**config.mk**
```make
export PLATFORM = ihp-sg13g2
export DESIGN_NAME = aabb_exit_stepper_flat
export DESIGN_NICKNAME = d
export VERILOG_FILES = /design/src/rtl/aabb_exit_stepper_if.sv /design/src/rtl/aabb_exit_stepper.sv /design/src/flat_wrapper.sv
export SDC_FILE = /design/constraint.sdc
export NUM_CORES = 1
export LEC_CHECK = 0
export BUFFER_PORTS_ARGS = -buffer_cell sg13g2_buf_2
export CAP_MARGIN = 20
export CORE_ASPECT_RATIO = 1.2
export CORE_UTILIZATION = 47
export DETAILED_ROUTE_END_ITERATION = 8
export PLACE_DENSITY = 0.75
export REMOVE_ABC_BUFFERS = 1
export SYNTH_ARGS = -nofsm -noshare
export SYNTH_HDL_FRONTEND = slang
export SYNTH_SLANG_ARGS = --single-unit
```
**constraint.sdc**
```tcl
create_clock -name clock -period 6.3 [get_ports clock]
set_input_delay 1.575 -clock clock [delete_from_list [all_inputs] [get_ports clock]]
set_output_delay 1.575 -clock clock [all_outputs]
set_load 0.01 [all_outputs]
```
**src/rtl/aabb_exit_stepper_if.sv**
```systemverilog
// rtl/aabb_exit_stepper_if.sv - ray request/result handshake bundle for the AABB exit stepper
interface aabb_exit_stepper_if #(
    parameter int WIDTH = 16,
    parameter int TAG_W = 8,
    parameter int CW    = $clog2(WIDTH + 3)
);
    logic                   in_valid;
    logic                   in_ready;
    logic [2:0][WIDTH-1:0]  in_q;
    logic [2:0][WIDTH-1:0]  in_v;
    logic [2:0][WIDTH-1:0]  in_l;
    logic [2:0][WIDTH-1:0]  in_u;
    logic [TAG_W-1:0]       in_tag;

    logic                   out_valid;
    logic                   out_ready;
    logic [2:0][WIDTH-1:0]  out_qp;
    logic [TAG_W-1:0]       out_tag;
    logic [2:0]             out_face;
    logic                   out_oob;
    logic                   out_timeout;
    logic [CW-1:0]          out_iters;

    // Requester side: issues rays, consumes results.
    modport master (
        output in_valid, in_q, in_v, in_l, in_u, in_tag, out_ready,
        input  in_ready, out_valid, out_qp, out_tag, out_face, out_oob, out_timeout, out_iters
    );

    // Stepper side.
    modport slave (
        input  in_valid, in_q, in_v, in_l, in_u, in_tag, out_ready,
        output in_ready, out_valid, out_qp, out_tag, out_face, out_oob, out_timeout, out_iters
    );
endinterface

```
**src/rtl/aabb_exit_stepper.sv**
```systemverilog
// rtl/aabb_exit_stepper.sv - binary-halving ray stepper that finds where a ray leaves an axis-aligned box
module aabb_exit_stepper #(
    parameter int WIDTH    = 16,
    parameter int TAG_W    = 8,
    parameter int MAX_ITER = WIDTH + 2,
    parameter int CW       = $clog2(MAX_ITER + 1)
) (
    input  logic                 clock,
    input  logic                 reset,
    aabb_exit_stepper_if.slave   bus
);
    // Proposed positions carry two extra bits so that one step below zero
    // or one step past the top of the coordinate range is representable.
    localparam int PW = WIDTH + 2;
    localparam logic [PW-1:0] P_ONE    = PW'(1);
    localparam logic [CW-1:0] CNT_ONE  = CW'(1);
    localparam logic [CW-1:0] CNT_LAST = CW'(MAX_ITER - 1);

    typedef enum logic [1:0] {IDLE, STEP, DONE} state_t;

    state_t                 state;
    logic [2:0][WIDTH-1:0]  acc;
    logic [2:0][WIDTH:0]    s;
    logic [2:0][WIDTH-1:0]  l_r;
    logic [2:0][WIDTH-1:0]  u_r;
    logic [TAG_W-1:0]       tag_r;
    logic [CW-1:0]          count;

    logic [2:0][WIDTH-1:0]  rs;
    logic [2:0][PW-1:0]     p;
    logic [2:0][PW-1:0]     lo;
    logic [2:0][PW-1:0]     hi;
    logic [2:0]             ax_in;
    logic [2:0]             ax_on;
    logic [2:0]             ax_hi;
    logic [2:0][WIDTH-1:0]  acc_nxt;
    logic                   in_box;
    logic                   hit;
    logic                   last_iter;
    logic                   oob;
    logic [1:0]             face_axis;
    logic                   face_side;

    assign bus.in_ready  = (state == IDLE);
    assign bus.out_valid = (state == DONE);

    // One halving step per axis: propose a move, classify it against the expanded box.
    always_comb begin
        in_box    = 1'b1;
        oob       = 1'b0;
        face_axis = 2'd3;
        face_side = 1'b0;
        for (int i = 0; i < 3; i++) begin
            // s/2 rounded toward zero: floor shift, then fix up negative odd values.
            rs[i]    = s[i][WIDTH:1] + {{(WIDTH-1){1'b0}}, s[i][WIDTH] & s[i][0]};
            p[i]     = {2'b00, acc[i]} + {{2{rs[i][WIDTH-1]}}, rs[i]};
            lo[i]    = {2'b00, l_r[i]} - P_ONE;
            hi[i]    = {2'b00, u_r[i]} + P_ONE;
            ax_hi[i] = (p[i] == hi[i]);
            ax_on[i] = (p[i] == lo[i]) || ax_hi[i];
            ax_in[i] = ($signed(p[i]) >= $signed(lo[i])) && ($signed(p[i]) <= $signed(hi[i]));
            in_box   = in_box & ax_in[i];
            oob      = oob | (p[i][PW-1:WIDTH] != 2'b00);
        end
        for (int i = 2; i >= 0; i--) begin
            if (ax_on[i]) begin
                face_axis = 2'(i);
                face_side = ax_hi[i];
            end
        end
        hit = in_box && (|ax_on);
        for (int i = 0; i < 3; i++) begin
            acc_nxt[i] = in_box ? p[i][WIDTH-1:0] : acc[i];
        end
        last_iter = (count == CNT_LAST);
    end

    // Control FSM plus datapath and result registers.
    always_ff @(posedge clock or posedge reset) begin
        if (reset) begin
            state           <= IDLE;
            acc             <= '0;
            s               <= '0;
            l_r             <= '0;
            u_r             <= '0;
            tag_r           <= '0;
            count           <= '0;
            bus.out_qp      <= '0;
            bus.out_tag     <= '0;
            bus.out_face    <= 3'b110;
            bus.out_oob     <= 1'b0;
            bus.out_timeout <= 1'b0;
            bus.out_iters   <= '0;
        end else begin
            case (state)
                IDLE: begin
                    if (bus.in_valid) begin
                        acc   <= bus.in_q;
                        l_r   <= bus.in_l;
                        u_r   <= bus.in_u;
                        tag_r <= bus.in_tag;
                        count <= '0;
                        for (int i = 0; i < 3; i++) begin
                            s[i] <= {bus.in_v[i], 1'b0};
                        end
                        state <= STEP;
                    end
                end
                STEP: begin
                    acc   <= acc_nxt;
                    count <= count + CNT_ONE;
                    for (int i = 0; i < 3; i++) begin
                        s[i] <= {s[i][WIDTH], s[i][WIDTH:1]};
                    end
                    // A hit on the final iteration wins over the timeout.
                    if (hit) begin
                        state           <= DONE;
                        bus.out_qp      <= acc_nxt;
                        bus.out_tag     <= tag_r;
                        bus.out_face    <= {face_axis, face_side};
                        bus.out_oob     <= oob;
                        bus.out_timeout <= 1'b0;
                        bus.out_iters   <= count + CNT_ONE;
                    end else if (last_iter) begin
                        state           <= DONE;
                        bus.out_qp      <= acc_nxt;
                        bus.out_tag     <= tag_r;
                        bus.out_face    <= 3'b110;
                        bus.out_oob     <= 1'b0;
                        bus.out_timeout <= 1'b1;
                        bus.out_iters   <= count + CNT_ONE;
                    end
                end
                DONE: begin
                    if (bus.out_ready) begin
                        state <= IDLE;
                    end
                end
                default: state <= IDLE;
            endcase
        end
    end
endmodule

```
**src/flat_wrapper.sv**
```systemverilog
// flat-port wrapper written by rule: the top's interface ports become plain ports
module aabb_exit_stepper_flat 
#(
    parameter int WIDTH    = 16,
    parameter int TAG_W    = 8,
    parameter int MAX_ITER = WIDTH + 2,
    parameter int CW       = $clog2(MAX_ITER + 1)
)
  (clock, reset, bus_in_valid, bus_in_q, bus_in_v, bus_in_l, bus_in_u, bus_in_tag, bus_out_ready, bus_in_ready, bus_out_valid, bus_out_qp, bus_out_tag, bus_out_face, bus_out_oob, bus_out_timeout, bus_out_iters);
  aabb_exit_stepper_if #(.WIDTH(WIDTH), .TAG_W(TAG_W), .CW(CW)) bus_i ();
  input  logic clock;
  input  logic reset;
  input wire logic [$bits(bus_i.in_valid)-1:0] bus_in_valid;
  input wire logic [$bits(bus_i.in_q)-1:0] bus_in_q;
  input wire logic [$bits(bus_i.in_v)-1:0] bus_in_v;
  input wire logic [$bits(bus_i.in_l)-1:0] bus_in_l;
  input wire logic [$bits(bus_i.in_u)-1:0] bus_in_u;
  input wire logic [$bits(bus_i.in_tag)-1:0] bus_in_tag;
  input wire logic [$bits(bus_i.out_ready)-1:0] bus_out_ready;
  output wire logic [$bits(bus_i.in_ready)-1:0] bus_in_ready;
  output wire logic [$bits(bus_i.out_valid)-1:0] bus_out_valid;
  output wire logic [$bits(bus_i.out_qp)-1:0] bus_out_qp;
  output wire logic [$bits(bus_i.out_tag)-1:0] bus_out_tag;
  output wire logic [$bits(bus_i.out_face)-1:0] bus_out_face;
  output wire logic [$bits(bus_i.out_oob)-1:0] bus_out_oob;
  output wire logic [$bits(bus_i.out_timeout)-1:0] bus_out_timeout;
  output wire logic [$bits(bus_i.out_iters)-1:0] bus_out_iters;
  assign bus_i.in_valid = bus_in_valid;
  assign bus_i.in_q = bus_in_q;
  assign bus_i.in_v = bus_in_v;
  assign bus_i.in_l = bus_in_l;
  assign bus_i.in_u = bus_in_u;
  assign bus_i.in_tag = bus_in_tag;
  assign bus_i.out_ready = bus_out_ready;
  assign bus_in_ready = bus_i.in_ready;
  assign bus_out_valid = bus_i.out_valid;
  assign bus_out_qp = bus_i.out_qp;
  assign bus_out_tag = bus_i.out_tag;
  assign bus_out_face = bus_i.out_face;
  assign bus_out_oob = bus_i.out_oob;
  assign bus_out_timeout = bus_i.out_timeout;
  assign bus_out_iters = bus_i.out_iters;
  aabb_exit_stepper #(.WIDTH(WIDTH), .TAG_W(TAG_W), .MAX_ITER(MAX_ITER), .CW(CW)) u_core (.clock(clock), .reset(reset), .bus(bus_i));
endmodule
```
**ihp-sg13g2_excerpts/config.mk**
```make
# Excerpt of ihp-sg13g2/config.mk
# The design's config.mk overrides what is set with ?=.
export DONT_USE_CELLS += \
sg13g2_lgcp_1 \
sg13g2_sighold \
sg13g2_slgcp_1 \
sg13g2_dfrbp_2
export IO_PLACER_V ?= Metal2
export IO_PLACER_H ?= Metal3
export MIN_ROUTING_LAYER    ?= Metal2
export MAX_ROUTING_LAYER    ?= Metal5
```
**ihp-sg13g2_excerpts/tech.lef**
```lef
# Excerpt of ihp-sg13g2/lef/sg13g2_tech.lef
LAYER Metal1
  TYPE ROUTING ;
  DIRECTION HORIZONTAL ;
  PITCH 0.42 ;
  WIDTH 0.16 ;
END Metal1
LAYER Metal2
  TYPE ROUTING ;
  DIRECTION VERTICAL ;
  PITCH 0.48 ;
  WIDTH 0.20 ;
END Metal2
LAYER Metal3
  TYPE ROUTING ;
  DIRECTION HORIZONTAL ;
  PITCH 0.42 ;
  WIDTH 0.20 ;
END Metal3
LAYER Metal4
  TYPE ROUTING ;
  DIRECTION VERTICAL ;
  PITCH 0.48 ;
  WIDTH 0.20 ;
END Metal4
LAYER Metal5
  TYPE ROUTING ;
  DIRECTION HORIZONTAL ;
  PITCH 0.42 ;
  WIDTH 0.20 ;
END Metal5
# Excerpt of ihp-sg13g2/lef/sg13g2_stdcell.lef
SITE CoreSite
  CLASS CORE ;
  SIZE 0.48 BY 3.78 ;
END CoreSite
```
**ihp-sg13g2_excerpts/setRC.tcl**
```tcl
# Excerpt of ihp-sg13g2/setRC.tcl
# Resistance in kohm and capacitance in pF, per um of wire. Final timing uses extracted values instead.
set_layer_rc -layer Metal2 -resistance 2.53519E-03 -capacitance 1.69121E-04
set_layer_rc -layer Metal3 -resistance 1.54329E-03 -capacitance 1.82832E-04
set_layer_rc -layer Metal4 -resistance 6.31424E-04 -capacitance 1.66454E-04
set_layer_rc -layer Metal5 -resistance 6.84051E-04 -capacitance 8.57431E-05
set_wire_rc -signal -resistance 2.07259E-03 -capacitance 1.73072E-04
set_wire_rc -clock -resistance 2.48603E-03 -capacitance 1.44812E-04
```
**ihp-sg13g2_excerpts/cells.lib**
```liberty
/* An excerpt, not the whole library; the values are those that the flow read. It holds, for a
   selection of cell families, the type with the most instances after synthesis of run 1. It also
   covers part of the worst setup path after synthesis of run 1. Some of that path's arcs have their
   delay table, in full. Of an arc's conditions, only those that set its delay on the path are kept.
   Everything else is left out. */
/* ihp-sg13g2/lib/sg13g2_stdcell_typ_1p20V_25C.lib */
library (sg13g2_stdcell_typ_1p20V_25C) {
  delay_model : table_lookup;
  capacitive_load_unit (1,pf);
  leakage_power_unit : "1pW";
  time_unit : "1ns";
  voltage_unit : "1V";
  nom_temperature : 25;
  nom_voltage : 1.2;
  operating_conditions (sg13g2_stdcell_typ_1p20V_25C) {
    process : 1;
    temperature : 25;
    voltage : 1.2;
  }
  lu_table_template (TIMING_DELAY_7x7ds1) {
    variable_1 : input_net_transition;
    variable_2 : total_output_net_capacitance;
  }
  cell (sg13g2_buf_1) {
    area : 7.2576;
    cell_leakage_power : 110.317;
    pin (X) {
      direction : "output";
      function : "A";
    }
    pin (A) {
      direction : "input";
      capacitance : 0.00226339;
      rise_capacitance : 0.00229273;
      fall_capacitance : 0.00223405;
    }
  }
  cell (sg13g2_buf_2) {
    area : 9.072;
    pin (X) {
      direction : "output";
      function : "A";
      timing () {
        related_pin : "A";
        timing_sense : positive_unate;
        timing_type : combinational;
        cell_rise (TIMING_DELAY_7x7ds1) {
          index_1 ("0.0186, 0.0966, 0.174, 0.3294, 0.6408, 1.263, 2.5074");
          index_2 ("0.001, 0.0468, 0.078, 0.1296, 0.216, 0.36, 0.6");
          values ( \
            "0.0560683, 0.126202, 0.169967, 0.241918, 0.362315, 0.562233, 0.895548", \
            "0.0935084, 0.164723, 0.20844, 0.280341, 0.400506, 0.601202, 0.934418", \
            "0.117733, 0.190429, 0.234213, 0.306203, 0.42641, 0.626761, 0.960431", \
            "0.152792, 0.229717, 0.272788, 0.344359, 0.46425, 0.664215, 0.997503", \
            "0.200937, 0.287749, 0.330368, 0.401223, 0.520785, 0.719891, 1.05289", \
            "0.26609, 0.368462, 0.411913, 0.48229, 0.601108, 0.800279, 1.13212", \
            "0.354724, 0.48041, 0.528316, 0.600564, 0.719995, 0.917843, 1.24889" \
          );
        }
      }
    }
    pin (A) {
      direction : "input";
      capacitance : 0.00261926;
      rise_capacitance : 0.002663;
      fall_capacitance : 0.00257552;
    }
  }
  cell (sg13g2_dfrbpq_1) {
    area : 48.9888;
    cell_leakage_power : 510.516;
    pin (Q) {
      direction : "output";
      function : "IQ";
    }
    pin (CLK) {
      direction : "input";
      capacitance : 0.00276968;
      rise_capacitance : 0.00296935;
      fall_capacitance : 0.00253673;
    }
    pin (D) {
      direction : "input";
      capacitance : 0.00141962;
      rise_capacitance : 0.00140953;
      fall_capacitance : 0.00142972;
    }
    pin (RESET_B) {
      direction : "input";
      capacitance : 0.00508666;
      rise_capacitance : 0.00509659;
      fall_capacitance : 0.00507838;
    }
    ff (IQ,IQN) {
      clear : "RESET_B'";
      clocked_on : "CLK";
      next_state : "D";
    }
  }
  cell (sg13g2_mux2_1) {
    area : 18.144;
    cell_leakage_power : 246.339;
    pin (X) {
      direction : "output";
      function : "(!S*A0)+(S*A1)";
    }
    pin (A0) {
      direction : "input";
      capacitance : 0.00278055;
      rise_capacitance : 0.00282301;
      fall_capacitance : 0.00273808;
    }
    pin (A1) {
      direction : "input";
      capacitance : 0.00288461;
      rise_capacitance : 0.0029269;
      fall_capacitance : 0.00284232;
    }
    pin (S) {
      direction : "input";
      capacitance : 0.00505031;
      rise_capacitance : 0.00509659;
      fall_capacitance : 0.00500403;
    }
  }
  cell (sg13g2_nand2_1) {
    area : 7.2576;
    cell_leakage_power : 81.2456;
    pin (Y) {
      direction : "output";
      function : "!(A*B)";
    }
    pin (A) {
      direction : "input";
      capacitance : 0.00288593;
      rise_capacitance : 0.00292764;
      fall_capacitance : 0.00284422;
    }
    pin (B) {
      direction : "input";
      capacitance : 0.00297812;
      rise_capacitance : 0.00309603;
      fall_capacitance : 0.0028602;
    }
  }
  cell (sg13g2_nor4_1) {
    area : 10.8864;
    pin (Y) {
      direction : "output";
      function : "!(A+B+C+D)";
      timing () {
        related_pin : "A";
        timing_sense : negative_unate;
        timing_type : combinational;
        cell_rise (TIMING_DELAY_7x7ds1) {
          index_1 ("0.0186, 0.0966, 0.174, 0.3294, 0.6408, 1.263, 2.5074");
          index_2 ("0.001, 0.0234, 0.039, 0.0648, 0.108, 0.18, 0.3");
          values ( \
            "0.11587, 0.382602, 0.56597, 0.868755, 1.37557, 2.22015, 3.62772", \
            "0.141161, 0.408673, 0.592505, 0.895954, 1.40331, 2.24826, 3.6561", \
            "0.158012, 0.427982, 0.612178, 0.915749, 1.42368, 2.26837, 3.67606", \
            "0.18102, 0.462158, 0.646941, 0.950795, 1.46273, 2.30383, 3.71338", \
            "0.208862, 0.519243, 0.710474, 1.01744, 1.52613, 2.37165, 3.78028", \
            "0.236476, 0.607658, 0.814623, 1.13724, 1.65633, 2.50466, 3.91235", \
            "0.267911, 0.735866, 0.97832, 1.33281, 1.88841, 2.76148, 4.1777" \
          );
        }
      }
    }
    pin (A) {
      direction : "input";
      capacitance : 0.00298675;
      rise_capacitance : 0.0029524;
      fall_capacitance : 0.00302109;
    }
    pin (B) {
      direction : "input";
      capacitance : 0.003003;
      rise_capacitance : 0.00299387;
      fall_capacitance : 0.00301212;
    }
    pin (C) {
      direction : "input";
      capacitance : 0.00297233;
      rise_capacitance : 0.00298617;
      fall_capacitance : 0.00295848;
    }
    pin (D) {
      direction : "input";
      capacitance : 0.00283259;
      rise_capacitance : 0.00292446;
      fall_capacitance : 0.00274073;
    }
  }
  cell (sg13g2_o21ai_1) {
    area : 9.072;
    cell_leakage_power : 126.64;
    pin (Y) {
      direction : "output";
      function : "!((A1+A2)*B1)";
      timing () {
        related_pin : "B1";
        timing_sense : negative_unate;
        timing_type : combinational;
        when : "(!A1 * A2)";
        cell_fall (TIMING_DELAY_7x7ds1) {
          index_1 ("0.0186, 0.0966, 0.174, 0.3294, 0.6408, 1.263, 2.5074");
          index_2 ("0.001, 0.0234, 0.039, 0.0648, 0.108, 0.18, 0.3");
          values ( \
            "0.0305325, 0.125421, 0.189685, 0.295857, 0.473533, 0.769475, 1.2627", \
            "0.0513187, 0.164905, 0.230136, 0.336448, 0.514298, 0.81075, 1.30396", \
            "0.0623565, 0.198658, 0.268314, 0.376429, 0.554242, 0.850408, 1.34397", \
            "0.0764785, 0.250706, 0.332275, 0.450627, 0.633447, 0.929889, 1.42266", \
            "0.0946925, 0.325776, 0.429484, 0.57201, 0.778373, 1.08925, 1.58432", \
            "0.116567, 0.429012, 0.565673, 0.750947, 1.00547, 1.36629, 1.89842", \
            "0.139551, 0.558188, 0.747135, 0.995308, 1.33004, 1.78661, 2.42144" \
          );
        }
      }
    }
    pin (A1) {
      direction : "input";
      capacitance : 0.00337155;
      rise_capacitance : 0.00346418;
      fall_capacitance : 0.00327892;
    }
    pin (A2) {
      direction : "input";
      capacitance : 0.0033406;
      rise_capacitance : 0.00352754;
      fall_capacitance : 0.00315366;
    }
    pin (B1) {
      direction : "input";
      capacitance : 0.00320963;
      rise_capacitance : 0.00329962;
      fall_capacitance : 0.00311964;
    }
  }
}
```
# --- Word-level counts from Yosys, hierarchy flattened ---
# Index checks and enable logic that the tools add are counted.
totals:
  register_bits: 276
  inputBits: 204
  out_inout_bits: 68
  elab_cells: 116
classes:
  n_addsub: 13
  magnitude_cmp: 6
  n_eq_ne: 12
  n_mux: 32
  bitwise: 8
  reduce_logical: 19
op_table:
  columns: ["cell", "n"]
  rows:
  - ["$mux W48", 3]
  - ["$eq A18 B18 Y1", 6]
  - ["$pmux W51 S2", 1]
  - ["$pmux W48 S2", 1]
  - ["$add A17 B16 Y18", 3]
  - ["$ge A18 B18 Y1", 3]
  - ["$le A18 B18 Y1", 3]
  - ["$add A16 B1 Y17 const B", 3]
  - ["$mux W51", 1]
  - ["$sub A16 B1 Y17 const B", 3]
  - ["$add A16 B1 Y16", 3]
  - ["$mux W16", 3]
  - ["$mux W8", 2]
  - ["$mux W5", 3]
  - ["$mux W2", 6]
  - ["$pmux W5 S2", 1]
  - ["$reduce_bool A2 Y1", 5]
  - ["$mux W1", 8]
  - ["$mux W3", 2]
  - ["$pmux W2 S3", 1]
  - ["$reduce_and A2 Y1", 3]
  - ["$reduce_and A3 Y1", 2]
  - ["$add A5 B1 Y5 const B", 1]
  - ["$and A1 B1 Y1", 5]
  - ["other kinds (11)", 18]

# --- Longest topological paths before layout ---
# Gate-level depths: netlist of run 1.
logic_depth:
  ltp_word: 10
  ltp_mapped: 29

# --- Worst setup path before layout of run 1 ---
# No wires, ideal clock.
synth_timing:
  path_kind: "register to register"
  start: "reg u_core.s[3] (netlist bit)"
  end: "reg, netlist name u_core.bus.out_qp[10]"
  t_arrival_ns: 3.288
  t_required_ns: 6.182
  setup_slack_ns: 2.894
  path_stages_with_launch: 27
  cell_sequence: "dfrbpq_1 > buf_4 > and4_1 > buf_2 > a221oi_1 > nor4_1 > a221oi_1 > a221oi_1 > nand3_1 > buf_1 > a21o_1 > a221oi_1 > buf_2 > mux2_1 > a221oi_1 > and3_1 > o21ai_1 > a221oi_1 > and3_1 > buf_8 > and4_1 > buf_8 > nor2_2 > buf_8 > buf_16 > buf_16 > mux2_1"
synth_between:
  elab_chain_cells: 9
  word_cells_on_any_way: 17
  classes_between: "2 x add/sub; 2 x order compare; 2 x eq/ne; 3 x mux; 2 x bitwise; 6 x reduce/logical"
synth_lines:
  columns: ["item", "line_no", "source"]
  rows:
  - ["start, declared", "aabb_exit_stepper.sv:23", "logic [2:0][WIDTH:0] s;"]
  - ["start signal, assigned by index", "aabb_exit_stepper.sv:104", "s[i] <= {bus.in_v[i], 1'b0};"]
  - ["start signal, assigned by index", "aabb_exit_stepper.sv:113", "s[i] <= {s[i][WIDTH], s[i][WIDTH:1]};"]
  - ["$add A16 B1 Y16 *", "aabb_exit_stepper.sv:55", "rs[i] = s[i][WIDTH:1] + {{(WIDTH-1){1'b0}}, s[i][WIDTH] & s[i][0]};"]
  - ["$add A17 B16 Y18 *", "aabb_exit_stepper.sv:56", "p[i] = {2'b00, acc[i]} + {{2{rs[i][WIDTH-1]}}, rs[i]};"]
  - ["$ge A18 B18 Y1 / $le A18 B18 Y1 (equally long branches)", "aabb_exit_stepper.sv:61", "ax_in[i] = ($signed(p[i]) >= $signed(lo[i])) && ($signed(p[i]) <= $signed(hi[i]));"]
  - ["$logic_and A1 B1 Y1", "aabb_exit_stepper.sv:61", null]
  - ["$and A1 B1 Y1 (2 in series)", "aabb_exit_stepper.sv:62", "in_box = in_box & ax_in[i];"]
  - ["$mux W16 / $logic_and A1 B1 Y1 (equally long branches)", "aabb_exit_stepper.sv:73, aabb_exit_stepper.sv:71", null]
  - ["$mux W48 / $reduce_bool A2 Y1 (equally long branches)", null, null]
  - ["$mux W48 / $reduce_and A2 Y1 (equally long branches)", null, null]
# Mark *: on every way between the ends. The rest lies on a longest branch, timed or not. The select of a mux whose other input is x is not followed.
# A chain may end at the register's enable or synchronous reset.

# --- Worst setup path after layout of run 1 ---
layout_timing:
  start: "reg u_core.s[2] (netlist bit)"
  end: "reg, netlist name u_core.bus.out_qp[17]"
layout_between:
  elab_chain_cells: 9
  word_cells_on_any_way: 17
  classes_between: "2 x add/sub; 2 x order compare; 2 x eq/ne; 3 x mux; 2 x bitwise; 6 x reduce/logical"
layout_lines:
  columns: ["item", "line_no"]
  rows:
  - ["$add A16 B1 Y16 *", "aabb_exit_stepper.sv:55"]
  - ["$add A17 B16 Y18 *", "aabb_exit_stepper.sv:56"]
  - ["$ge A18 B18 Y1 / $le A18 B18 Y1 (equally long branches)", "aabb_exit_stepper.sv:61"]
  - ["$logic_and A1 B1 Y1", "aabb_exit_stepper.sv:61"]
  - ["$and A1 B1 Y1 (2 in series)", "aabb_exit_stepper.sv:62"]
  - ["$mux W16 / $logic_and A1 B1 Y1 (equally long branches)", "aabb_exit_stepper.sv:73, aabb_exit_stepper.sv:71"]
  - ["$mux W48 / $reduce_bool A2 Y1 (equally long branches)", null]
  - ["$mux W48 / $reduce_and A2 Y1 (equally long branches)", null]
# Marks and branches as above.

# --- Cells and area after synthesis of run 1, for the excerpt's cell types ---
synth_cells_by_type:
  columns: ["lib_cell", "n", "total_area_um2"]
  rows:
  - ["buf_1", 356, 2583.7]
  - ["o21ai_1", 355, 3220.6]
  - ["nand2_1", 322, 2336.9]
  - ["dfrbpq_1", 276, 13520.9]
  - ["mux2_1", 216, 3919.1]
  - ["buf_2", 67, 607.8]
  - ["nor4_1", 53, 577.0]
  - ["other types (27)", 1809, 19109.6]
  - ["total", 3454, 45875.7]

# --- Slew, load and delay along the worst setup path after synthesis of run 1 ---
# No wires, ideal clock.
synth_launch:
  path_kind: "register to register"
  launch_clk_at_ns: 0.0000
synth_path_arcs:
  columns: ["lib_cell", "arc", "edges", "input_transition_ns", "fanout", "load_cap_pF", "cell_delay_ns"]
  rows:
  - ["dfrbpq_1", "CLK->Q", "rise->rise", 0.0000, 2, 0.0070, 0.1648]
  - ["buf_4", "A->X", "rise->rise", 0.0402, 10, 0.0314, 0.1074]
  - ["and4_1", "C->X", "rise->rise", 0.0487, 1, 0.0027, 0.1528]
  - ["buf_2", "A->X", "rise->rise", 0.0378, 10, 0.0292, 0.1086]
  - ["a221oi_1", "B2->Y", "rise->fall", 0.0702, 1, 0.0030, 0.0788]
  - ["nor4_1", "A->Y", "fall->rise", 0.0759, 2, 0.0058, 0.1923]
  - ["a221oi_1", "B1->Y", "rise->fall", 0.1606, 3, 0.0086, 0.1344]
  - ["a221oi_1", "A2->Y", "fall->rise", 0.1096, 2, 0.0062, 0.1994]
  - ["nand3_1", "C->Y", "rise->fall", 0.1493, 1, 0.0022, 0.1026]
  - ["buf_1", "A->X", "fall->fall", 0.0540, 4, 0.0115, 0.0936]
  - ["a21o_1", "A1->X", "fall->fall", 0.0457, 1, 0.0030, 0.1080]
  - ["a221oi_1", "B2->Y", "fall->rise", 0.0287, 1, 0.0027, 0.1259]
  - ["[3 not listed]", null, null, null, null, null, null]
  - ["and3_1", "B->X", "rise->rise", 0.1354, 1, 0.0033, 0.1491]
  - ["o21ai_1", "B1->Y", "rise->fall", 0.0353, 1, 0.0030, 0.0438]
  - ["a221oi_1", "A1->Y", "fall->rise", 0.0480, 2, 0.0057, 0.1594]
  - ["and3_1", "B->X", "rise->rise", 0.1420, 1, 0.0087, 0.1697]
  - ["buf_8", "A->X", "rise->rise", 0.0556, 8, 0.0236, 0.0827]
  - ["and4_1", "B->X", "rise->rise", 0.0269, 1, 0.0087, 0.1594]
  - ["buf_8", "A->X", "rise->rise", 0.0609, 6, 0.0190, 0.0835]
  - ["nor2_2", "A->Y", "rise->fall", 0.0250, 1, 0.0084, 0.0352]
  - ["buf_8", "A->X", "fall->fall", 0.0270, 3, 0.0287, 0.0768]
  - ["buf_16", "A->X", "fall->fall", 0.0266, 10, 0.0971, 0.0840]
  - ["buf_16", "A->X", "fall->fall", 0.0341, 10, 0.0500, 0.0793]
  - ["mux2_1", "S->X", "fall->rise", 0.0258, 1, 0.0014, 0.1199]
synth_path_end:
  t_arrival_ns: 3.2876
  t_required_ns: 6.1818
  setup_slack_ns: 2.8942

==> results.py, run 1 <==
metrics = {
    "run_status": {
        "outcome": "completed",
    },
    "final_layout": {
        "fin_area_mm2": 0.0485,
        "final_nets": 3788,
        "antenna_cells": 0,
        "layout-drive-gt1-share_pct": 9.36,
        "layout.cells.non_filler": 3588,
        "area_growth_pct": 5.77,
        "postLayoutCoreUtil_pct": 50.1,
    },
    "synth": {
        "synth.top_cell.area_share_pct": 29.5,
        "synth.distinct_cells": 34,
        "ys_seq_area_share_pct": 29.5,
        "synthTopCellsByArea": "dfrbpq_1 (29%), mux2_1 (8.5%), o21ai_1 (7.0%)",
        "yosys.area.top_type": "dfrbpq_1",
        "post_synth_inst_count": 3454,
        "ys_warn_count": 1,
        "ys_ff_latch": 276,
        "synth_flop_cell": "dfrbpq_1",
        "synth.avg_cell_area_um2": 13.3,
        "syn_area_mm2": 0.0459,
    },
    "cts": {
        "cts_buffers": 44,
        "cts_tree": "built",
        "insertion_delay_ps": 290,
        "cts.sinks": 276,
        "htree_levels": 3,
        "path_clk_slew_ps": 20,
        "cts_buffer_depth": 3,
        "cts_resized": 0,
        "postCtsHoldBufs": 0,
        "post-cts-setup-buffer-count": 0,
        "clock_tree.root_cell": "buf_16",
    },
    "timing": {
        "finalCritPeriodShare_pct": 81.1,
        "tightest_slew_ps": 668,
        "drv_fanout": 0,
        "timing.final.ws_setup_ps": 1190,
        "max_freq_ghz": 0.196,
        "period_minus_slack_ps": 5110,
        "setup_violations": 0,
        "rsz0062_at_grt": "false",
        "finalHoldViolations": 0,
        "drv_slew": 0,
        "skew_ps": 13.4,
        "relSlewSlack_pct": 73.4,
    },
    "route": {
        "routed_wl_um": 113000,
        "first_pass_iters": 5,
        "ant_nets": 0,
        "wl_per_cell_um": 31.4,
        "drc": 0,
        "vias_per_cell": 7.01,
        "vias": 25138,
        "drt_iter0_drc": 2004,
    },
    "floorplanning": {
        "io_pins": 272,
        "initial_core_util_pct": 47.4,
        "rows": 90,
        "tapCellCount": 0,
        "die_w_um": 320,
        "die_h_um": 377,
        "coreArea_mm2": 0.0968,
        "design.die.area_mm2": 0.121,
    },
    "critical_path": {
        "start_kind": "flip-flop",
        "reg2reg_depth": 22,
        "r2r_start": "u_core.s[2]$_DFFE_PP0P_",
        "r2r_slack_ps": 1190,
        "worstPathRequired_ps": 6460,
        "r2r-end": "u_core.bus.out_qp[17]$_DFFE_PP0P_",
        "cp-startpoint": "u_core.s[2]$_DFFE_PP0P_",
        "worstPathMaxFanout": 8,
        "endpoint": "u_core.bus.out_qp[17]$_DFFE_PP0P_",
        "critical_path_class": "reg -> reg",
        "worstPathArrival_ps": 5270,
        "critPathCaptureType": "flip-flop",
    },
    "global_routing": {
        "grt_max_degree": 9,
        "grt_use_total_pct": 11.9,
        "grt_pass1_vias": 23947,
        "antenna_found_initial": 0,
        "overflow": 0,
        "grt_pass1_wl_um": 169000,
    },
    "place": {
        "port_buffers": 271,
        "dp_cells": 3538,
        "place_hpwl_um": 91100,
        "place_area_mm2": 0.0463,
        "place_ws_ps": 1290,
        "gp_congestion": 0.556,
    },
    "hold_path": {
        "hold_depth": 2,
        "hp-class": "reg -> reg",
    },
    "flow_run": {
        "maxCapViolCount": 0,
    },
}
## cell usage after synthesis, drive strengths merged (49+ instances only)
library cell,n
a221oi,118
nor2,218
dfrbpq,276
nand2,323
a21o,115
mux2,216
nor3,108
nand2b,63
o21ai,355
nor4,58
a22oi,86
xnor2,161
nand3,107
or2,50
and2,96
buf,463
xor2,49
a21oi,178
inv,170
nand4,63
## metal layers
layer   wire [um]  part of all wire (%)  global-route usage [%]
Metal5        181                  0.16                       0
Metal4       7220                   6.4                   0.460
Metal3      51700                    46                    19.4
Metal2      53500                    48                    28.5
## through the flow
step / hold slack, ps / setup TNS (ps)
6_report: 296 / 0
3_3_place_gp: 292 / 0
4_1_cts: 301 / 0
3_5_place_dp: 293 / 0
5_1_grt: 314 / 0
2_1_floorplan: 291 / -39120
## layout make-up
cell class	instances	area, um^2
inverter	170	925
timing repair buffer	547	4470
fill	5742	48300
clock inverter	1	10.9
clock buffer	49	2220
sequential	276	13500
multi-input combinational	2545	27400
## how the worst min path moves through the flow
stage / end / start
finish: u_core.bus.out_timeout$_DFFE_PP0P_ / u_core.bus.out_timeout$_DFFE_PP0P_
global route: u_core.bus.out_timeout$_DFFE_PP0P_ / u_core.bus.out_timeout$_DFFE_PP0P_
CTS: u_core.bus.out_timeout$_DFFE_PP0P_ / u_core.bus.out_timeout$_DFFE_PP0P_
detailed placement: u_core.bus.out_timeout$_DFFE_PP0P_ / u_core.bus.out_timeout$_DFFE_PP0P_
global placement: u_core.s[39]$_DFFE_PP0P_ / u_core.s[39]$_DFFE_PP0P_
floorplan: u_core.bus.out_face[1]$_DFFE_PP1P_ / u_core.bus.out_face[1]$_DFFE_PP1P_
## cell usage in the layout, fill, tap and decap left out, types with 96 or more instances in the layout
cell and count:
o21ai_1 355, nand2_1 322, dfrbpq_1 276, buf_2 274, buf_1 273, nor2_1 216, mux2_1 216, a21oi_1 178
inv_1 170, xnor2_1 161, a221oi_1 118, a21o_1 115, nand3_1 107, nor3_1 104, and2_1 96
## cell families (layout without fill, tap and decap cells)
family | after synthesis | after routing | synth area share (%)
xor gates and xnor gates | 210 | 210 | 6.64
buffers and inverters | 633 | 767 | 10.9
muxes | 216 | 216 | 8.54
and+or+nand+nor | 1267 | 1267 | 25.0
DFF | 276 | 276 | 29.5
AOI/OAI and AO/OA | 852 | 852 | 19.5
## worst max-delay path, cell delays in order, from the launching register on
cell      delay, ps
dfrbpq_1        220
buf_1           120
nand4_1         260
buf_1           200
buf_1           180
nor3_2          240
xor2_1          140
a221oi_1        230
nand3_1         230
a221oi_1        310
xnor2_1         450
xor2_1          150
or4_1           170
nor4_1          170
nand4_1         220
nand4_1         120
and3_1          310
and4_1          300
nor2_2           90
buf_1           210
buf_1           210
buf_1           240
mux2_1          180
## state kept, by name, indices dropped and copies added (netlist names), 2 cells and up
name / flops
u_core.u_r: 48
u_core.bus.out_tag: 8
u_core.count: 5
u_core.bus.out_iters: 5
u_core.s: 51
u_core.acc: 48
u_core.tag_r: 8
u_core.state: 2
u_core.l_r: 48
u_core.bus.out_qp: 48
u_core.bus.out_face: 3
Power of run 1 is left out: the tool's default activity adds up to more than one toggle a clock period on the data nets, which glitch-free logic cannot reach.
==> run 2, diff against run 1 <==
PLACE_DENSITY = 0.73   (was 0.75)
clock period = 5.3 ns   (was 6.3 ns; I/O delays follow)
==> run 2 against run 1 <==
  * Utilization grew 0.077 points
  * Non-clock buffer count rose by 8
  * Critical path type unchanged
  * Largest cell class unchanged
  * Clock-buffer cell count is the same
  * Worst hold slack is essentially flat
  * Final cell count increased by 0.22%
  * Maximum frequency rose by 5.3%
  * Critical path depth fell by 1
==> results.py, run 2 (synthesized netlist as in run 1, its figures left out) <==
metrics = {
    "cts": {
        "cts_buffers": 44,
        "post-cts-setup-buffer-count": 0,
        "cts_tree": "built",
        "cts_resized": 0,
        "cts.sinks": 276,
        "htree_levels": 3,
        "cts_buffer_depth": 3,
        "path_clk_slew_ps": 30,
        "clock_tree.root_cell": "buf_16",
        "postCtsHoldBufs": 0,
        "insertion_delay_ps": 280,
    },
    "timing": {
        "drv_fanout": 0,
        "max_freq_ghz": 0.206,
        "setup_violations": 0,
        "drv_slew": 0,
        "rsz0062_at_grt": "false",
        "timing.final.ws_setup_ps": 449,
        "period_minus_slack_ps": 4850,
        "skew_ps": 10.5,
        "tns_ps": 0,
        "finalHoldViolations": 0,
        "tightest_slew_ps": 591,
        "relSlewSlack_pct": 76.4,
        "finalCritPeriodShare_pct": 91.5,
    },
    "global_routing": {
        "grt_pass1_wl_um": 168000,
        "overflow": 0,
        "grt_max_degree": 9,
        "antenna_found_initial": 0,
        "grt_pass1_vias": 23618,
        "grt_use_total_pct": 11.8,
    },
    "final_layout": {
        "largest_register": "u_core.s",
        "antenna_cells": 0,
        "largest_reg_flops": 51,
        "mostFrequentLayoutCells": "o21ai_1 (355), nand2_1 (322), buf_2 (283), dfrbpq_1 (276), buf_1 (272)",
        "fin_area_mm2": 0.0486,
        "area_growth_pct": 5.93,
        "layout-drive-gt1-share_pct": 9.59,
        "multiInputGateArea_mm2": 0.0274,
        "final_nets": 3796,
        "final_common_cell": "o21ai_1",
        "fillCellCount": 5714,
        "seqCellArea_mm2": 0.0135,
    },
    "critical_path": {
        "worstPathMaxFanout": 8,
        "reg2reg_depth": 21,
        "r2r_slack_ps": 450,
        "critical_path_class": "reg -> reg",
        "start_kind": "flip-flop",
        "r2r-end": "u_core.bus.out_qp[27]$_DFFE_PP0P_",
        "critPathCaptureType": "flip-flop",
        "worstPathRequired_ps": 5460,
        "worstPathArrival_ps": 5010,
        "r2r_start": "u_core.s[2]$_DFFE_PP0P_",
    },
    "route": {
        "metal2_length_um": 53500,
        "drt_iter0_drc": 1882,
        "ant_nets": 0,
        "metal4WireLength_um": 6350,
        "first_pass_iters": 5,
        "routed_wl_um": 112000,
        "vias": 24924,
        "wl_per_cell_um": 31.3,
        "wl_metal3_um": 52500,
        "drc": 0,
        "vias_per_cell": 6.93,
    },
    "run_status": {
        "outcome": "completed",
    },
    "place": {
        "place_hpwl_um": 91400,
        "port_buffers": 271,
        "place_area_mm2": 0.0464,
        "place_ws_ps": 608,
        "gp_congestion": 0.545,
    },
    "floorplanning": {
        "die_w_um": 320,
        "tapCellCount": 0,
        "coreArea_mm2": 0.0968,
        "die_h_um": 377,
        "io_pins": 272,
        "rows": 90,
        "initial_core_util_pct": 47.4,
        "design.die.area_mm2": 0.121,
    },
    "flow_run": {
        "maxCapViolCount": 0,
    },
    "hold_path": {
        "worstHoldStart": "u_core.s[48]$_DFFE_PP0P_",
        "hold_depth": 2,
        "hold_path_end": "u_core.s[48]$_DFFE_PP0P_",
        "hp-class": "reg -> reg",
    },
}
## run 2: worst max path at each step
stage	startpoint	to	slack, ps	cells past startpoint
floorplan	reset	u_core.acc[0]$_DFFE_PP0P_	-890	1
global placement	u_core.s[2]$_DFFE_PP0P_	u_core.bus.out_qp[24]$_DFFE_PP0P_	690	21
detailed placement	u_core.s[2]$_DFFE_PP0P_	u_core.acc[24]$_DFFE_PP0P_	610	21
CTS	u_core.s[2]$_DFFE_PP0P_	u_core.bus.out_qp[27]$_DFFE_PP0P_	580	21
global route	u_core.s[2]$_DFFE_PP0P_	u_core.bus.out_qp[27]$_DFFE_PP0P_	50	22
finish	u_core.s[2]$_DFFE_PP0P_	u_core.bus.out_qp[27]$_DFFE_PP0P_	450	21
## run 2: layer usage
metal / GRT usage [%] / part of all wire, %
Metal2: 28.0 / 48
Metal3: 19.6 / 47
Metal5: 0 / 0.070
Metal4: 0.460 / 5.6
## run 2: final cells by class
class / instances / area share, %
clock buffer: 49 / 4.57
multi-input combinational: 2545 / 56.3
timing repair buffer: 555 / 9.34
inverter: 170 / 1.90
sequential: 276 / 27.8
clock inverter: 1 / 0.0224
## run 2: worst max-delay path, cell delays in order (launching register included)
cell,delay [ps]
dfrbpq_1,240
nand4_1,470
nor3_1,200
buf_1,220
buf_1,220
a22oi_1,110
nor3_1,250
a21oi_1,150
or4_1,230
o21ai_1,290
nor2b_1,230
xnor2_1,170
a221oi_1,200
and3_1,160
o21ai_1,60
a221oi_1,240
nand3_1,230
nor2_1,110
buf_1,290
buf_1,290
mux2_1,230
mux2_1,120
## run 2: per-stage QoR
step / cells / utilization, % / hold WS (ps)
after floorplan: 2991 / - / 291
after global placement: 3546 / 47.9 / 286
after detailed placement: 3546 / 47.9 / 290
after CTS: 3596 / 50.2 / 302
after global routing: 3596 / 50.2 / 314
final: 3596 / 50.2 / 296
Power of run 2 is left out for the same reason.
==> run 3, diff against run 2 <==
==> constraint.sdc (replaced) <==
create_clock -name clock -period 5.3 [get_ports clock]
set_input_delay 0.265 -clock clock [delete_from_list [all_inputs] [get_ports clock]]
set_output_delay 0.265 -clock clock [all_outputs]
set_load 0.01 [all_outputs]
==> run 3 against run 2 <==
  * Via count is 0.30% lower
  * Register-to-register slack worse by 190 ps
  * Sequential share of layout area hardly changed
  * Maximum frequency is 3.9% lower
  * Worst hold slack worse by 150 ps
  * Global-route usage is 0.063 points lower
  * First-iteration DRC count is 7.1% higher
  * Critical endpoint is now u_core.bus.out_qp[46]$_DFFE_PP0P_
  * Largest cell class unchanged
  * Wire length is 0.42% lower
  * Clock-buffer cell count stayed put
  * Die area stayed put
==> results.py, run 3 (synthesized netlist as in run 1, its figures left out) <==
metrics = {
    "critical_path": {
        "cp_common_cell": "nand4_1",
        "worstPathArrival_ps": 5210,
        "start_kind": "flip-flop",
        "worstPathRequired_ps": 5460,
        "slowest_delay_ps": 450,
        "reg2reg_depth": 20,
        "critPathCaptureType": "flip-flop",
        "worstPathMaxFanout": 8,
        "critical_path_class": "reg -> reg",
        "crit_chain": "buf_1 -> nand4_1 -> nor2_1 -> nand4_1 -> a221oi_1 -> a221oi_1 -> nand3_1 -> nand2_1 -> a221oi_1 -> xnor2_1 -> mux2_1 -> nor4_1 -> nand4_1 -> nand4_1 -> nand3_1 -> buf_1 -> buf_1 -> o21ai_1 -> nand2_1 -> mux2_1",
        "slowest_stage": "a221oi_1",
    },
    "timing": {
        "drv_slew": 0,
        "rsz0062_at_grt": "false",
        "max_freq_ghz": 0.198,
        "tightest_slew_ps": 626,
        "skew_ps": 12.3,
        "finalHoldViolations": 0,
        "setup_violations": 0,
        "period_minus_slack_ps": 5050,
        "relSlewSlack_pct": 75.0,
        "timing.final.ws_setup_ps": 255,
        "drv_fanout": 0,
        "finalCritPeriodShare_pct": 95.2,
    },
    "floorplanning": {
        "die_h_um": 377,
        "initial_core_util_pct": 47.4,
        "rows": 90,
        "die_w_um": 320,
        "design.die.area_mm2": 0.121,
        "coreArea_mm2": 0.0968,
        "tapCellCount": 0,
        "io_pins": 272,
    },
    "final_layout": {
        "largest_reg_flops": 51,
        "final_nets": 3793,
        "multiInputGateArea_mm2": 0.0274,
        "mostFrequentLayoutCells": "o21ai_1 (355), nand2_1 (322), buf_1 (277), dfrbpq_1 (276), buf_2 (273)",
        "layout.cells.non_filler": 3593,
        "fillCellCount": 5722,
        "antenna_cells": 0,
        "area_growth_pct": 5.91,
        "largest_register": "u_core.s",
        "seqCellArea_mm2": 0.0135,
        "layout-drive-gt1-share_pct": 9.41,
        "final_common_cell": "o21ai_1",
    },
    "cts": {
        "cts_buffer_depth": 3,
        "cts_tree": "built",
        "clock_tree.root_cell": "buf_16",
        "postCtsHoldBufs": 0,
        "post-cts-setup-buffer-count": 0,
        "insertion_delay_ps": 290,
        "cts.sinks": 276,
        "cts_buffers": 44,
        "htree_levels": 3,
        "path_clk_slew_ps": 30,
    },
    "global_routing": {
        "antenna_found_initial": 0,
        "grt_max_degree": 9,
        "grt_pass1_wl_um": 167000,
        "overflow": 0,
        "grt_use_total_pct": 11.8,
        "grt_pass1_vias": 23589,
    },
    "place": {
        "place_ws_ps": 388,
        "place_hpwl_um": 90900,
        "gp_congestion": 0.545,
        "dp_cells": 3543,
        "port_buffers": 271,
    },
    "route": {
        "drc": 0,
        "metal4WireLength_um": 6680,
        "vias": 24849,
        "ant_nets": 0,
        "metal2_length_um": 52800,
        "first_pass_iters": 5,
        "wl_metal3_um": 52400,
        "wl_per_cell_um": 31.2,
        "drt_iter0_drc": 2016,
        "vias_per_cell": 6.92,
        "routed_wl_um": 112000,
    },
    "run_status": {
        "outcome": "completed",
    },
    "hold_path": {
        "hp-class": "in -> reg",
        "hold_depth": 3,
    },
    "flow_run": {
        "maxCapViolCount": 0,
    },
}
-- run 3: metrics by stage --
| stage | instance area [um^2] | hold WS (ps) | TNS, ps | utilization, % |
|---|---|---|---|---|
| 2_1_floorplan | 41800 | 291 | -41730 | - |
| 3_3_place_gp | 46400 | 286 | 0 | 47.9 |
| 3_5_place_dp | 46400 | 303 | 0 | 47.9 |
| 4_1_cts | 48600 | 74.5 | 0 | 50.2 |
| 5_1_grt | 48600 | 66.0 | 0 | 50.2 |
| 6_report | 48600 | 144 | 0 | 50.2 |
-- run 3: timing repair --
item,CTS,global route
setup endpoints to repair,0,55
endpoints found under the hold margin,0,0
resized for setup,0,1
-- run 3: final cells by class --
cell class              instances  share of cell area, %
multi-input cells            2545                   56.4
flip-flops and latches        276                   27.8
repair buffers                552                   9.31
clock buffers                  49                   4.57
inverters                     170                   1.90
clock inverters                 1                 0.0224
-- run 3: worst paths after layout --
check / from / end / slack [ps]
setup / recovery: u_core.s[16]$_DFFE_PP0P_ / u_core.bus.out_qp[46]$_DFFE_PP0P_ / 250
hold / removal: bus_in_u[20] / u_core.u_r[20]$_DFFE_PP0P_ / 140
setup reg to reg: u_core.s[16]$_DFFE_PP0P_ / u_core.bus.out_qp[46]$_DFFE_PP0P_ / 250
hold reg to reg: u_core.s[1]$_DFFE_PP0P_ / u_core.s[1]$_DFFE_PP0P_ / 310
max in group asynchronous: reset / u_core.u_r[1]$_DFFE_PP0P_ / 3520
min in group asynchronous: reset / u_core.u_r[39]$_DFFE_PP0P_ / 470
-- run 3: critical path: cells and delay by family, from the launching register on --
| family | cells | cell delay (ps) |
|---|---|---|
| XOR/XNOR | 1 | 190 |
| flip-flops | 1 | 240 |
| multiplexers | 2 | 330 |
| AO/OA/AOI/OAI | 4 | 1200 |
| AND/OR/NAND/NOR | 10 | 2150 |
| buffers and inverters | 3 | 780 |
-- run 3: layer usage --
metal / up-vias / track usage, % / part of all wire, %
Metal1: 12440 / - / -
Metal2: 11435 / 27.8 / 47
Metal3: 953 / 19.6 / 47
Metal4: 21 / 0.456 / 6.0
Metal5: - / 0 / 0.084
Power of run 3 is left out for the same reason.
